[src/rtl/mtx_ch_arb.sv]
// Round-robin merge of NUM_CH valid/ready channels into one registered, channel-tagged beat stream.
// A single output register reloads on the same edge it drains, sustaining one beat per cycle.
module mtx_ch_arb #(
    parameter int unsigned NUM_CH     = 32,
    parameter int unsigned DATA_WIDTH = 32,
    localparam int unsigned CH_W      = (NUM_CH > 1) ? $clog2(NUM_CH) : 1
) (
    input  logic                         sys_clk,
    input  logic                         sys_rst_n,
    input  logic                         test_mode_en,
    input  logic [NUM_CH-1:0]            in_valid,
    input  logic [NUM_CH*DATA_WIDTH-1:0] in_data,
    output logic [NUM_CH-1:0]            in_ready,
    output logic                         out_valid,
    output logic [DATA_WIDTH-1:0]        out_data,
    output logic [CH_W-1:0]              out_ch,
    input  logic                         out_ready
);

    logic                  out_valid_q, out_valid_d;
    logic [DATA_WIDTH-1:0] out_data_q, out_data_d;
    logic [CH_W-1:0]       out_ch_q, out_ch_d;
    logic [CH_W-1:0]       rr_ptr_q, rr_ptr_d;

    logic                  load_en;
    logic                  any_valid;
    logic                  xfer;
    logic [NUM_CH-1:0]     rr_mask;
    logic [NUM_CH-1:0]     masked_valid;
    logic [CH_W-1:0]       grant;
    logic [CH_W-1:0]       grant_rr;
    logic [CH_W-1:0]       grant_fixed;
    logic [CH_W-1:0]       rr_ptr_nxt;
    logic [DATA_WIDTH-1:0] grant_data;

    function automatic logic [CH_W-1:0] lowest_idx(input logic [NUM_CH-1:0] vec);
        logic [CH_W-1:0] idx;
        idx = '0;
        for (int i = NUM_CH - 1; i >= 0; i--) begin
            if (vec[i]) idx = CH_W'(i);
        end
        return idx;
    endfunction

    assign load_en   = ~out_valid_q | out_ready;
    assign any_valid = |in_valid;
    // Gated by reset so no channel sees an accept while the register is held clear.
    assign xfer      = sys_rst_n & load_en & any_valid;

    // Channels at or above the pointer are searched first; lower ones form the wrapped tail.
    always_comb begin
        rr_mask = '0;
        for (int i = 0; i < NUM_CH; i++) begin
            rr_mask[i] = (32'(i) >= 32'(rr_ptr_q));
        end
    end

    assign masked_valid = in_valid & rr_mask;
    assign grant_fixed  = lowest_idx(in_valid);
    assign grant_rr     = (|masked_valid) ? lowest_idx(masked_valid) : grant_fixed;
    assign grant        = test_mode_en ? grant_fixed : grant_rr;
    assign rr_ptr_nxt   = (grant == CH_W'(NUM_CH - 1)) ? '0 : grant + CH_W'(1);
    assign grant_data   = in_data[32'(grant) * DATA_WIDTH +: DATA_WIDTH];

    always_comb begin
        in_ready = '0;
        if (xfer) in_ready[grant] = 1'b1;
    end

    always_comb begin
        out_valid_d = out_valid_q;
        out_data_d  = out_data_q;
        out_ch_d    = out_ch_q;
        rr_ptr_d    = rr_ptr_q;
        if (xfer) begin
            out_valid_d = 1'b1;
            out_data_d  = grant_data;
            out_ch_d    = grant;
            if (!test_mode_en) rr_ptr_d = rr_ptr_nxt;
        end else if (out_ready) begin
            out_valid_d = 1'b0;
        end
    end

    always_ff @(posedge sys_clk or negedge sys_rst_n) begin
        if (!sys_rst_n) begin
            out_valid_q <= 1'b0;
            out_data_q  <= '0;
            out_ch_q    <= '0;
            rr_ptr_q    <= '0;
        end else begin
            out_valid_q <= out_valid_d;
            out_data_q  <= out_data_d;
            out_ch_q    <= out_ch_d;
            rr_ptr_q    <= rr_ptr_d;
        end
    end

    assign out_valid = out_valid_q;
    assign out_data  = out_data_q;
    assign out_ch    = out_ch_q;

    a_ready_onehot: assert property (@(posedge sys_clk) disable iff (!sys_rst_n)
        $onehot0(in_ready));

    a_rr_ptr_range: assert property (@(posedge sys_clk) disable iff (!sys_rst_n)
        32'(rr_ptr_q) < NUM_CH);

    a_stall_stable: assert property (@(posedge sys_clk) disable iff (!sys_rst_n)
        (out_valid_q && !out_ready) |=>
            (out_valid_q && $stable(out_data_q) && $stable(out_ch_q) && $stable(rr_ptr_q)));

endmodule

[config.mk]
export PLATFORM = ihp-sg13g2
export DESIGN_NAME = mtx_ch_arb
export DESIGN_NICKNAME = d
export VERILOG_FILES = /design/src/rtl/mtx_ch_arb.sv
export SDC_FILE = /design/constraint.sdc
export NUM_CORES = 1
export LEC_CHECK = 0
export BUFFER_PORTS_ARGS = -buffer_cell sg13g2_buf_2
export CORE_AREA = 20 20 363 366
export CTS_CLUSTER_SIZE = 7
export DETAILED_ROUTE_END_ITERATION = 8
export DIE_AREA = 0 0 383 386
export PLACE_DENSITY = 0.42
export SLEW_MARGIN = 20
export SYNTH_ARGS = -nofsm -noshare
export SYNTH_HDL_FRONTEND = slang
export SYNTH_SLANG_ARGS = --single-unit
export TNS_END_PERCENT = 50
[constraint.sdc]
create_clock -name sys_clk -period 3 [get_ports sys_clk]
set_input_delay 0.6 -clock sys_clk [delete_from_list [all_inputs] [get_ports sys_clk]]
set_output_delay 0.6 -clock sys_clk [all_outputs]
set_load 0.01 [all_outputs]
[ihp-sg13g2_excerpts/config.mk]
# Excerpt of ihp-sg13g2/config.mk
# The design's config.mk overrides what is set with ?=.
export DONT_USE_CELLS += \
sg13g2_lgcp_1 \
sg13g2_sighold \
sg13g2_slgcp_1 \
sg13g2_dfrbp_2
export MIN_ROUTING_LAYER    ?= Metal2
export MAX_ROUTING_LAYER    ?= Metal5
[ihp-sg13g2_excerpts/tech.lef]
# Excerpt of ihp-sg13g2/lef/sg13g2_tech.lef
LAYER Metal2
  TYPE ROUTING ;
  DIRECTION VERTICAL ;
  PITCH 0.48 ;
  WIDTH 0.20 ;
END Metal2
LAYER Metal3
  TYPE ROUTING ;
  DIRECTION HORIZONTAL ;
  PITCH 0.42 ;
  WIDTH 0.20 ;
END Metal3
LAYER Metal4
  TYPE ROUTING ;
  DIRECTION VERTICAL ;
  PITCH 0.48 ;
  WIDTH 0.20 ;
END Metal4
LAYER Metal5
  TYPE ROUTING ;
  DIRECTION HORIZONTAL ;
  PITCH 0.42 ;
  WIDTH 0.20 ;
END Metal5
# Excerpt of ihp-sg13g2/lef/sg13g2_stdcell.lef
SITE CoreSite
  CLASS CORE ;
  SIZE 0.48 BY 3.78 ;
END CoreSite
[ihp-sg13g2_excerpts/setRC.tcl]
# Excerpt of ihp-sg13g2/setRC.tcl
# Resistance in kohm and capacitance in pF, per um of wire. Final timing uses extracted values instead.
set_layer_rc -layer Metal2 -resistance 2.53519E-03 -capacitance 1.69121E-04
set_layer_rc -layer Metal3 -resistance 1.54329E-03 -capacitance 1.82832E-04
set_layer_rc -layer Metal4 -resistance 6.31424E-04 -capacitance 1.66454E-04
set_layer_rc -layer Metal5 -resistance 6.84051E-04 -capacitance 8.57431E-05
set_wire_rc -signal -resistance 2.07259E-03 -capacitance 1.73072E-04
set_wire_rc -clock -resistance 2.48603E-03 -capacitance 1.44812E-04
[ihp-sg13g2_excerpts/cells.lib]
/* Excerpt of the cell library that the flow read, with its values unchanged. It holds, for a
   selection of cell families, the type with the most total area after synthesis. Some cells of the
   worst setup path after layout are included. Delay tables are given for some arcs of that path.
   The other tables are samples, cut to their first index points. Everything else is left out. */
/* ihp-sg13g2/lib/sg13g2_stdcell_typ_1p20V_25C.lib */
library (sg13g2_stdcell_typ_1p20V_25C) {
  delay_model : table_lookup;
  capacitive_load_unit (1,pf);
  leakage_power_unit : "1pW";
  time_unit : "1ns";
  voltage_unit : "1V";
  nom_temperature : 25;
  nom_voltage : 1.2;
  operating_conditions (sg13g2_stdcell_typ_1p20V_25C) {
    process : 1;
    temperature : 25;
    voltage : 1.2;
  }
  power_lut_template (POWER_7x7ds1) {
    variable_1 : input_transition_time;
    variable_2 : total_output_net_capacitance;
  }
  lu_table_template (TIMING_DELAY_7x7ds1) {
    variable_1 : input_net_transition;
    variable_2 : total_output_net_capacitance;
  }
  cell (sg13g2_a22oi_1) {
    area : 10.8486;
    cell_leakage_power : 138.865;
    pin (Y) {
      direction : "output";
      function : "!((A1*A2)+(B1*B2))";
      internal_power () {
        related_pin : "B2";
        rise_power (POWER_7x7ds1) {
          index_1 ("0.0186, 0.0966");
          index_2 ("0.001, 0.0234");
          values ( \
            "0.00281697, 0.00308297", \
            "0.0025287, 0.00283682" \
          );
        }
      }
    }
    pin (A1) {
      direction : "input";
      capacitance : 0.00310361;
    }
    pin (A2) {
      direction : "input";
      capacitance : 0.00309569;
    }
    pin (B1) {
      direction : "input";
      capacitance : 0.00303787;
    }
    pin (B2) {
      direction : "input";
      capacitance : 0.00301539;
    }
  }
  cell (sg13g2_buf_16) {
    area : 45.36;
    pin (X) {
      direction : "output";
      function : "A";
      timing () {
        related_pin : "A";
        timing_sense : positive_unate;
        timing_type : combinational;
        cell_rise (TIMING_DELAY_7x7ds1) {
          index_1 ("0.0186, 0.0966, 0.174, 0.3294, 0.6408, 1.263, 2.5074");
          index_2 ("0.001, 0.3744, 0.624, 1.0368, 1.728, 2.88, 4.8");
          values ( \
            "0.0559696, 0.129942, 0.174003, 0.246122, 0.366899, 0.567565, 0.901839", \
            "0.09361, 0.168776, 0.212744, 0.284899, 0.405533, 0.606663, 0.940961", \
            "0.118026, 0.195208, 0.238981, 0.311206, 0.431669, 0.632459, 0.966917", \
            "0.153532, 0.234971, 0.278392, 0.350112, 0.470125, 0.670778, 1.00496", \
            "0.20233, 0.294003, 0.336776, 0.408536, 0.527923, 0.72739, 1.06152", \
            "0.267844, 0.375442, 0.419163, 0.490642, 0.60992, 0.808407, 1.14129", \
            "0.357741, 0.487835, 0.534002, 0.609052, 0.728364, 0.926306, 1.25873" \
          );
        }
      }
    }
    pin (A) {
      direction : "input";
      capacitance : 0.0170499;
    }
  }
  cell (sg13g2_dfrbpq_1) {
    area : 48.9888;
    cell_leakage_power : 510.516;
    pin (Q) {
      direction : "output";
      function : "IQ";
    }
    pin (CLK) {
      direction : "input";
      capacitance : 0.00276968;
    }
    pin (D) {
      direction : "input";
      capacitance : 0.00141962;
    }
    pin (RESET_B) {
      direction : "input";
      capacitance : 0.00508666;
    }
    ff (IQ,IQN) {
      clear : "RESET_B'";
      clocked_on : "CLK";
      next_state : "D";
    }
  }
  cell (sg13g2_mux4_1) {
    area : 38.1024;
    cell_leakage_power : 464.975;
    pin (X) {
      direction : "output";
      function : "(A0*(!S0*!S1))+(A1*(S0*!S1))+(A2*(!S0*S1))+(A3*(S0*S1))";
      internal_power () {
        related_pin : "S1";
        rise_power (POWER_7x7ds1) {
          index_1 ("0.0186, 0.0966, 0.174");
          index_2 ("0.001, 0.0234");
          values ( \
            "0.00743647, 0.00773567", \
            "0.00772987, 0.00809227", \
            "0.00800182, 0.00827592" \
          );
        }
      }
    }
    pin (A0) {
      direction : "input";
      capacitance : 0.0027824;
    }
    pin (A1) {
      direction : "input";
      capacitance : 0.00275974;
    }
    pin (A2) {
      direction : "input";
      capacitance : 0.00278105;
    }
    pin (A3) {
      direction : "input";
      capacitance : 0.00284281;
    }
    pin (S0) {
      direction : "input";
      capacitance : 0.00824878;
    }
    pin (S1) {
      direction : "input";
      capacitance : 0.00501805;
    }
  }
  cell (sg13g2_nand3_1) {
    area : 9.072;
    pin (Y) {
      direction : "output";
      function : "!(A*B*C)";
      timing () {
        related_pin : "A";
        timing_sense : negative_unate;
        timing_type : combinational;
        cell_fall (TIMING_DELAY_7x7ds1) {
          index_1 ("0.0186, 0.0966, 0.174, 0.3294, 0.6408, 1.263, 2.5074");
          index_2 ("0.001, 0.0234, 0.039, 0.0648, 0.108, 0.18, 0.3");
          values ( \
            "0.0439296, 0.180243, 0.273306, 0.426913, 0.684112, 1.11264, 1.82685", \
            "0.0694206, 0.217081, 0.310674, 0.464647, 0.722055, 1.15111, 1.86538", \
            "0.0856332, 0.252329, 0.347774, 0.502035, 0.759518, 1.18809, 1.90242", \
            "0.108146, 0.311207, 0.416124, 0.575859, 0.834069, 1.2623, 1.97746", \
            "0.140848, 0.401689, 0.527262, 0.708536, 0.98259, 1.41476, 2.12781", \
            "0.187646, 0.531913, 0.692326, 0.915855, 1.23504, 1.70455, 2.43509", \
            "0.254861, 0.712685, 0.926169, 1.21319, 1.61689, 2.17871, 2.99382" \
          );
        }
      }
    }
    pin (A) {
      direction : "input";
      capacitance : 0.00287977;
    }
    pin (B) {
      direction : "input";
      capacitance : 0.00300949;
    }
    pin (C) {
      direction : "input";
      capacitance : 0.00297917;
    }
  }
  cell (sg13g2_o21ai_1) {
    area : 9.072;
    pin (Y) {
      direction : "output";
      function : "!((A1+A2)*B1)";
      timing () {
        related_pin : "A2";
        timing_sense : negative_unate;
        timing_type : combinational;
        cell_rise (TIMING_DELAY_7x7ds1) {
          index_1 ("0.0186, 0.0966, 0.174, 0.3294, 0.6408, 1.263, 2.5074");
          index_2 ("0.001, 0.0234, 0.039, 0.0648, 0.108, 0.18, 0.3");
          values ( \
            "0.0584838, 0.216364, 0.323736, 0.501108, 0.797254, 1.29094, 2.11355", \
            "0.0878974, 0.251992, 0.359716, 0.537206, 0.834034, 1.32767, 2.1505", \
            "0.108542, 0.286795, 0.394957, 0.572486, 0.869307, 1.3633, 2.186", \
            "0.138326, 0.351492, 0.466028, 0.646014, 0.942668, 1.43697, 2.25916", \
            "0.182284, 0.454787, 0.590403, 0.787454, 1.09313, 1.58775, 2.4096", \
            "0.246029, 0.602823, 0.773941, 1.01491, 1.36082, 1.8818, 2.7062", \
            "0.341258, 0.812032, 1.03885, 1.34698, 1.78162, 2.39048, 3.28783" \
          );
        }
      }
    }
    pin (A1) {
      direction : "input";
      capacitance : 0.00337155;
    }
    pin (A2) {
      direction : "input";
      capacitance : 0.0033406;
    }
    pin (B1) {
      direction : "input";
      capacitance : 0.00320963;
    }
  }
}
# Word-level counts from Yosys, hierarchy flattened
# Index checks and enable logic that the tools add are counted.
# Widths: inputs -> output; s select.
[word_totals]
ff_bits = 43
in_bits = 1060
output_inout_bits = 70
elab_cells = 123
[op_classes]
n_addsub = 1
order_cmp = 33
eq_ne = 1
shifts = 1
muxes = 72
bitwise_logic = 6
reduce_logical = 5
[op_table]
columns = ["op", "n"]
rows = [
  ["$shiftx 1024x11->32", 1],
  ["$mux 5", 67],
  ["$ge 5x5->1 const A", 15],
  ["$reduce_or 32->1", 2],
  ["$ge 4x5->1 const A", 8],
  ["$and 32x32->32", 1],
  ["$mux 32", 1],
  ["$ge 3x5->1 const A", 4],
  ["$ge 1x5->1 const A", 2],
  ["$ge 2x5->1 const A", 2],
  ["$lt 5x6->1 const B", 1],
  ["$add 5x1->5 const B", 1],
  ["$demux 1 s5", 1],
  ["$eq 5x5->1 const B", 1],
  ["$ge 5x1->1 const B", 1],
  ["$mux 1", 3],
  ["$and 1x1->1", 2],
  ["$not 1->1", 2],
  ["$reduce_and 2->1", 1],
  ["$reduce_bool 2->1", 1],
  ["$logic_and 1x1->1", 1],
  ["$or 1x1->1", 1],
]

# Logic depth before layout (Yosys ltp)
[logic_depth]
word_depth = 41
depth_mapped = 22
ltp_nobuf = 12

# Worst setup path after synthesis
# OpenSTA, ideal clock, no wires.
[synth_timing]
kind = "input to output"
start = "input port in_valid[31]"
end = "output port in_ready[20]"
arrival_ps = 2424
required_ps = 2400
setup_slack_ps = -24
path_stages = 16
path_buffers = 7
path_cell_list = "buf_1 nand3b_1 o21ai_1 and3_2 nand4_1 buf_2 o21ai_1 buf_4 a221oi_1 buf_8 buf_16 nor4_2 buf_8 buf_8 nand2_1 nor2_1"
[synth_between]
elab_chain_len = 40
elab_cells_between_ends = 76
classes_between = "order compare (2); mux (69); bitwise (2); reduce/logical (3)"
[synth_rtl]
columns = ["item", "line", "text"]
rows = [
  ["start, declared", "11", "input logic [NUM_CH-1:0] in_valid,"],
  ["$and 32x32->32", "58", "assign masked_valid = in_valid & rr_mask;"],
  ["$mux 5 (32 in a row)", "40", "if (vec[i]) idx = CH_W'(i);"],
  ["$mux 5", "60", "assign grant_rr = (|masked_valid) ? lowest_idx(masked_valid) : grant_fixed;"],
  ["$mux 5", "61", "assign grant = test_mode_en ? grant_fixed : grant_rr;"],
  ["$lt 5x6->1 (not written as such) / $ge 5x1->1 (equally long branches)", "67", "if (xfer) in_ready[grant] = 1'b1;"],
  ["$logic_and 1x1->1 (not written as such)", "67", ""],
  ["$mux 1 (not written as such)", "67", ""],
  ["$demux 1 s5", "67", ""],
  ["$mux 32 *", "67", ""],
  ["end, declared", "13", "output logic [NUM_CH-1:0] in_ready,"],
]
# Every way passes the cells marked *; elsewhere a longest branch is shown, timed or not.

# Worst setup path after layout
[layout_timing]
start = "input port in_valid[31]"
end = "output port in_ready[19]"
# Same word-level chain as after synthesis.

# The excerpt's cells in the synthesized netlist
[synth_cells_by_type]
columns = ["cell", "n", "area_um2"]
rows = [
  ["a22oi_1", 312, 3384.8],
  ["mux4_1", 66, 2514.8],
  ["dfrbpq_1", 43, 2106.5],
  ["o21ai_1", 124, 1124.9],
  ["nand3_1", 72, 653.2],
  ["buf_16", 3, 136.1],
  ["other types (32)", 1045, 11140.4],
  ["all cells", 1665, 21060.6],
]

# Cell delays on the worst setup path of the routed design
# Loads are pin plus wire capacitance. Wire resistance can move a delay away from a plain table lookup.
[layout_launch]
kind = "input to output"
input_arrival_ns = 0.6000
[layout_arcs]
columns = ["cell", "arc", "edges", "input_wire_delay_ns", "input_transition_ns", "fanout", "output_load_pF", "arc_delay_ns"]
rows = [
  ["buf_16", "A->X", "fall->fall", 0.0002, 0.0005, 3, 0.0110, 0.0563],
  ["nand3b_1", "A_N->Y", "fall->fall", 0.0001, 0.0175, 1, 0.0052, 0.1014],
  ["o21ai_1", "A2->Y", "fall->rise", 0.0001, 0.0708, 2, 0.0132, 0.1661],
  ["and3_2", "A->X", "rise->rise", 0.0002, 0.1642, 2, 0.0131, 0.1945],
  ["buf_2", "A->X", "rise->rise", 0.0002, 0.0547, 2, 0.0095, 0.0865],
  ["and2_1", "B->X", "rise->rise", 0.0001, 0.0319, 1, 0.0053, 0.0893],
  ["o21ai_1", "A1->Y", "rise->fall", 0.0000, 0.0348, 2, 0.0154, 0.1139],
  ["a22oi_1", "A2->Y", "fall->rise", 0.0004, 0.1056, 2, 0.0157, 0.1824],
  ["buf_8", "A->X", "rise->rise", 0.0002, 0.1650, 4, 0.0387, 0.1306],
  ["buf_16", "A->X", "rise->rise", 0.0003, 0.0379, 8, 0.0557, 0.0758],
  ["buf_8", "A->X", "rise->rise", 0.0010, 0.0278, 2, 0.0093, 0.0636],
  ["nand3_1", "A->Y", "rise->fall", 0.0000, 0.0187, 2, 0.0224, 0.1738],
  ["buf_8", "A->X", "fall->fall", 0.0005, 0.2024, 2, 0.0655, 0.1543],
  ["buf_16", "A->X", "fall->fall", 0.0043, 0.0458, 5, 0.0448, 0.0837],
  ["nor3_2", "C->Y", "fall->rise", 0.0006, 0.0248, 1, 0.0100, 0.0889],
  ["buf_2", "A->X", "rise->rise", 0.0002, 0.1014, 1, 0.0140, 0.1151],
]
[layout_path_end]
arrival_ns = 2.4852
required_ns = 2.4000
setup_slack_ns = -0.0852

==> impl_metrics.toml <==
[outcome]
status = "finished with violations"
violations = "negative setup slack"

[route]
dr.pass1.iters = 5
remaining_drc_errors = 0
highest_layer = "Metal5"
avgViaCountPerCell = 6.69
route.vias.total = 21796
avgRoutedWirePerCell_um = 62.8
detail-route-antenna-nets = 0
route.metal3.wl_um = 99100
drtIter0Drc = 1944
wirelength_um = 205000
wl_metal2_um = 92800
wl_metal4_um = 11300

[synthesis]
synth_top_cell_by_area = "a22oi_1"
syn_nets = 2725
avgSynthCellArea_sq_um = 12.7
synth.most_common_cell = "a22oi_1"
synth.distinct_cells = 38
ys_warn_count = 1
syn-cell-area_sq_mm = 0.0211
yosysSeqAreaShare_pct = 10.0
synth_top_area_share_pct = 16.1
synthTopCellsByCount = "a22oi_1, o21ai_1, nor2_1"
syn_inst = 1665
synth-seq-cells = 43
yosys-top-cells-area = "a22oi_1, mux4_1, dfrbpq_1"
synth_flop_cell = "dfrbpq_1"

[floorplanning]
row_count = 90
dieWidth_um = 383
core_sq_mm = 0.117
initial_utilization_pct = 18.1
dieArea_sq_mm = 0.148
ios = 1130
nWellTaps = 0
die_h_um = 386

[critical_path]
end_kind = "output port"
crit_end = "in_ready[19]"
slowest_delay_ns = 0.19
crit_fanout = 8
cp-start-kind = "input port"
crit_slowest_cell = "and3_2"
r2r-end = "out_data[6]$_DFFE_PN0P_"
path_class = "in2out"
r2r_start = "rr_ptr_q[4]$_DFFE_PN0P_"
worst_ep_arrival_time_ns = 2.49
regToRegSetupSlack_ns = -0.03
startpoint = "in_valid[31]"
path_cells = "buf_16 -> nand3b_1 -> o21ai_1 -> and3_2 -> buf_2 -> and2_1 -> o21ai_1 -> a22oi_1 -> buf_8 -> buf_16 -> buf_8 -> nand3_1 -> buf_8 -> buf_16 -> nor3_2 -> buf_2"
r2r_cells = 21
required_ns = 2.40

[placed_design]
dp_hpwl_um = 184000
gp_routability_congestion = 0.713
io_buffers = 1129
placed_cells = 3164
dp_worst_setup_slack_ns = -0.708
place_area_sq_mm = 0.0352

[power_and_ir_drop]
comb_power_share_pct = 76.4
leakage_uw = 5.14
power_frac_clock_pct = 9.2
power_frac_seq_pct = 14.4
p_int_uw = 4430
swShare_pct = 43.1
max-vdd-ir-drop_mv = 11.2
switching_power_uw = 3360
p_per_area_mw_per_mm2 = 204

[timing]
relSlewSlack_pct = 82.0
finalCriticalPeriod_ns = 3.09
tightest_slew_ns = 0.451
fmax_mhz = 324
drv_slew = 0
finalHoldViolCount = 0
finalCritPeriodShare_pct = 103
fin_ws_ns = -0.0852
drv_fanout = 0
finalSetupViolCount = 19
skew_ns = 0.00805
holdWs_ns = 0.285
grt_setup_unrepaired = "yes"

[cells_and_area]
fin_util_pct = 32.7
design_area_sq_mm = 0.0382
layout-drive-gt1-share_pct = 50.0
finalNonFillerCells = 3256
syn_to_final_growth_pct = 81.1
nNetsFinal = 4312

[global_routing]
globalRouteOverflowTotal = 0
grt_pass1_vias = 22120
grt_start_max_net_pins = 9
track_usage_pct = 17.1
grt_pass1_wl_um = 254000
antenna_found_initial = 6

[clock_tree]
htreeDepth = 3
clock_path_buffers = 2
clkSinkCount = 43
ctsHoldBuffers = 0
clock_latency_ns = 0.18
cts_tree = "done"
root_buffer = "buf_16"
clk_pin_slew_ns = 0.02
cts_buffers = 9

[hold_path]
hp-class = "reg2reg"

[job]
max-cap-violations = 0
[placed cells by master, fill, tap and decap left out, types with 77 or more instances in the layout]
cell,n
buf_8,115
a22oi_1,312
mux2_1,85
nand2_1,103
buf_4,80
buf_2,1270
o21ai_1,124
buf_1,317
nor2_1,94
a21oi_1,77
[power groups by stage]
| stage | Clock [uW] | Combinational, uW | Sequential (uW) |
|---|---|---|---|
| final | 714 | 5950 | 1130 |
| after global routing | 729 | 6220 | 1140 |
| after CTS | 704 | 5470 | 1120 |
| after detailed placement | 0 | 5290 | 1120 |
| after global placement | 0 | 5280 | 1120 |
| after floorplan | 0 | 2550 | 1130 |
[worst min path at each step]
stage,start,endpoint,slack [ns],depth (start not counted)
floorplan,out_ch[2]$_DFFE_PN0P_,out_ch[2]$_DFFE_PN0P_,0.29,2
global placement,out_ch[1]$_DFFE_PN0P_,out_ch[1]$_DFFE_PN0P_,0.27,2
global route,out_ch[0]$_DFFE_PN0P_,out_ch[0]$_DFFE_PN0P_,0.30,2
finish,out_ch[1]$_DFFE_PN0P_,out_ch[1]$_DFFE_PN0P_,0.29,2
detailed placement,out_ch[1]$_DFFE_PN0P_,out_ch[1]$_DFFE_PN0P_,0.28,2
CTS,out_ch[1]$_DFFE_PN0P_,out_ch[1]$_DFFE_PN0P_,0.29,2
[worst max-delay path: cells and delay by family]
family                 cells  cell delay, ns
buffers and inverters      8            0.77
AND/OR/NAND/NOR            5            0.64
AO/OA/AOI/OAI              3            0.46
[per-layer routing]
layer   up-vias  GRT usage, %
Metal5        -         0.354
Metal1     9668             -
Metal2    10950          37.7
Metal3     1125          29.9
Metal4       53          1.05
[metrics by stage]
step                      TNS, ns  power [uW]
after floorplan           -0.0128        3680
after global placement     -16.17        6400
after detailed placement   -15.46        6420
after CTS                 -0.0389        7300
after global routing        -6.48        8080
final                      -0.650        7790
[kinds of logic after synthesis]
logic type             after synthesis  synth area share (%)
AO/OA/AOI/OAI                      602                  30.5
multiplexers                       153                  19.4
flip-flops                          43                  10.0
AND/OR/NAND/NOR                    576                  24.5
buffers and inverters              289                  15.4
XOR/XNOR                             2                 0.138
[layout make-up]
cell class	instances	area [sq um]
Antenna cell	1	5.44
Fill cell	8203	78400
Clock inverter	5	27.2
Multi-Input combinational cell	1333	16400
Clock buffer	9	408
Sequential cell	43	2110
Timing Repair Buffer	1809	18900
Inverter	56	321
[timing repair]
item,CTS,global route
resized for setup,96,159
setup buffers,41,42
endpoints found under the setup margin,64,64
pin swaps,50,92
cloned,0,0
[sequential cells by signal, indices dropped and copies added (netlist names)]
name and flops:
out_valid 1, rr_ptr_q 5, out_data 32, out_ch 5
(Power assumes the default switching activity.)
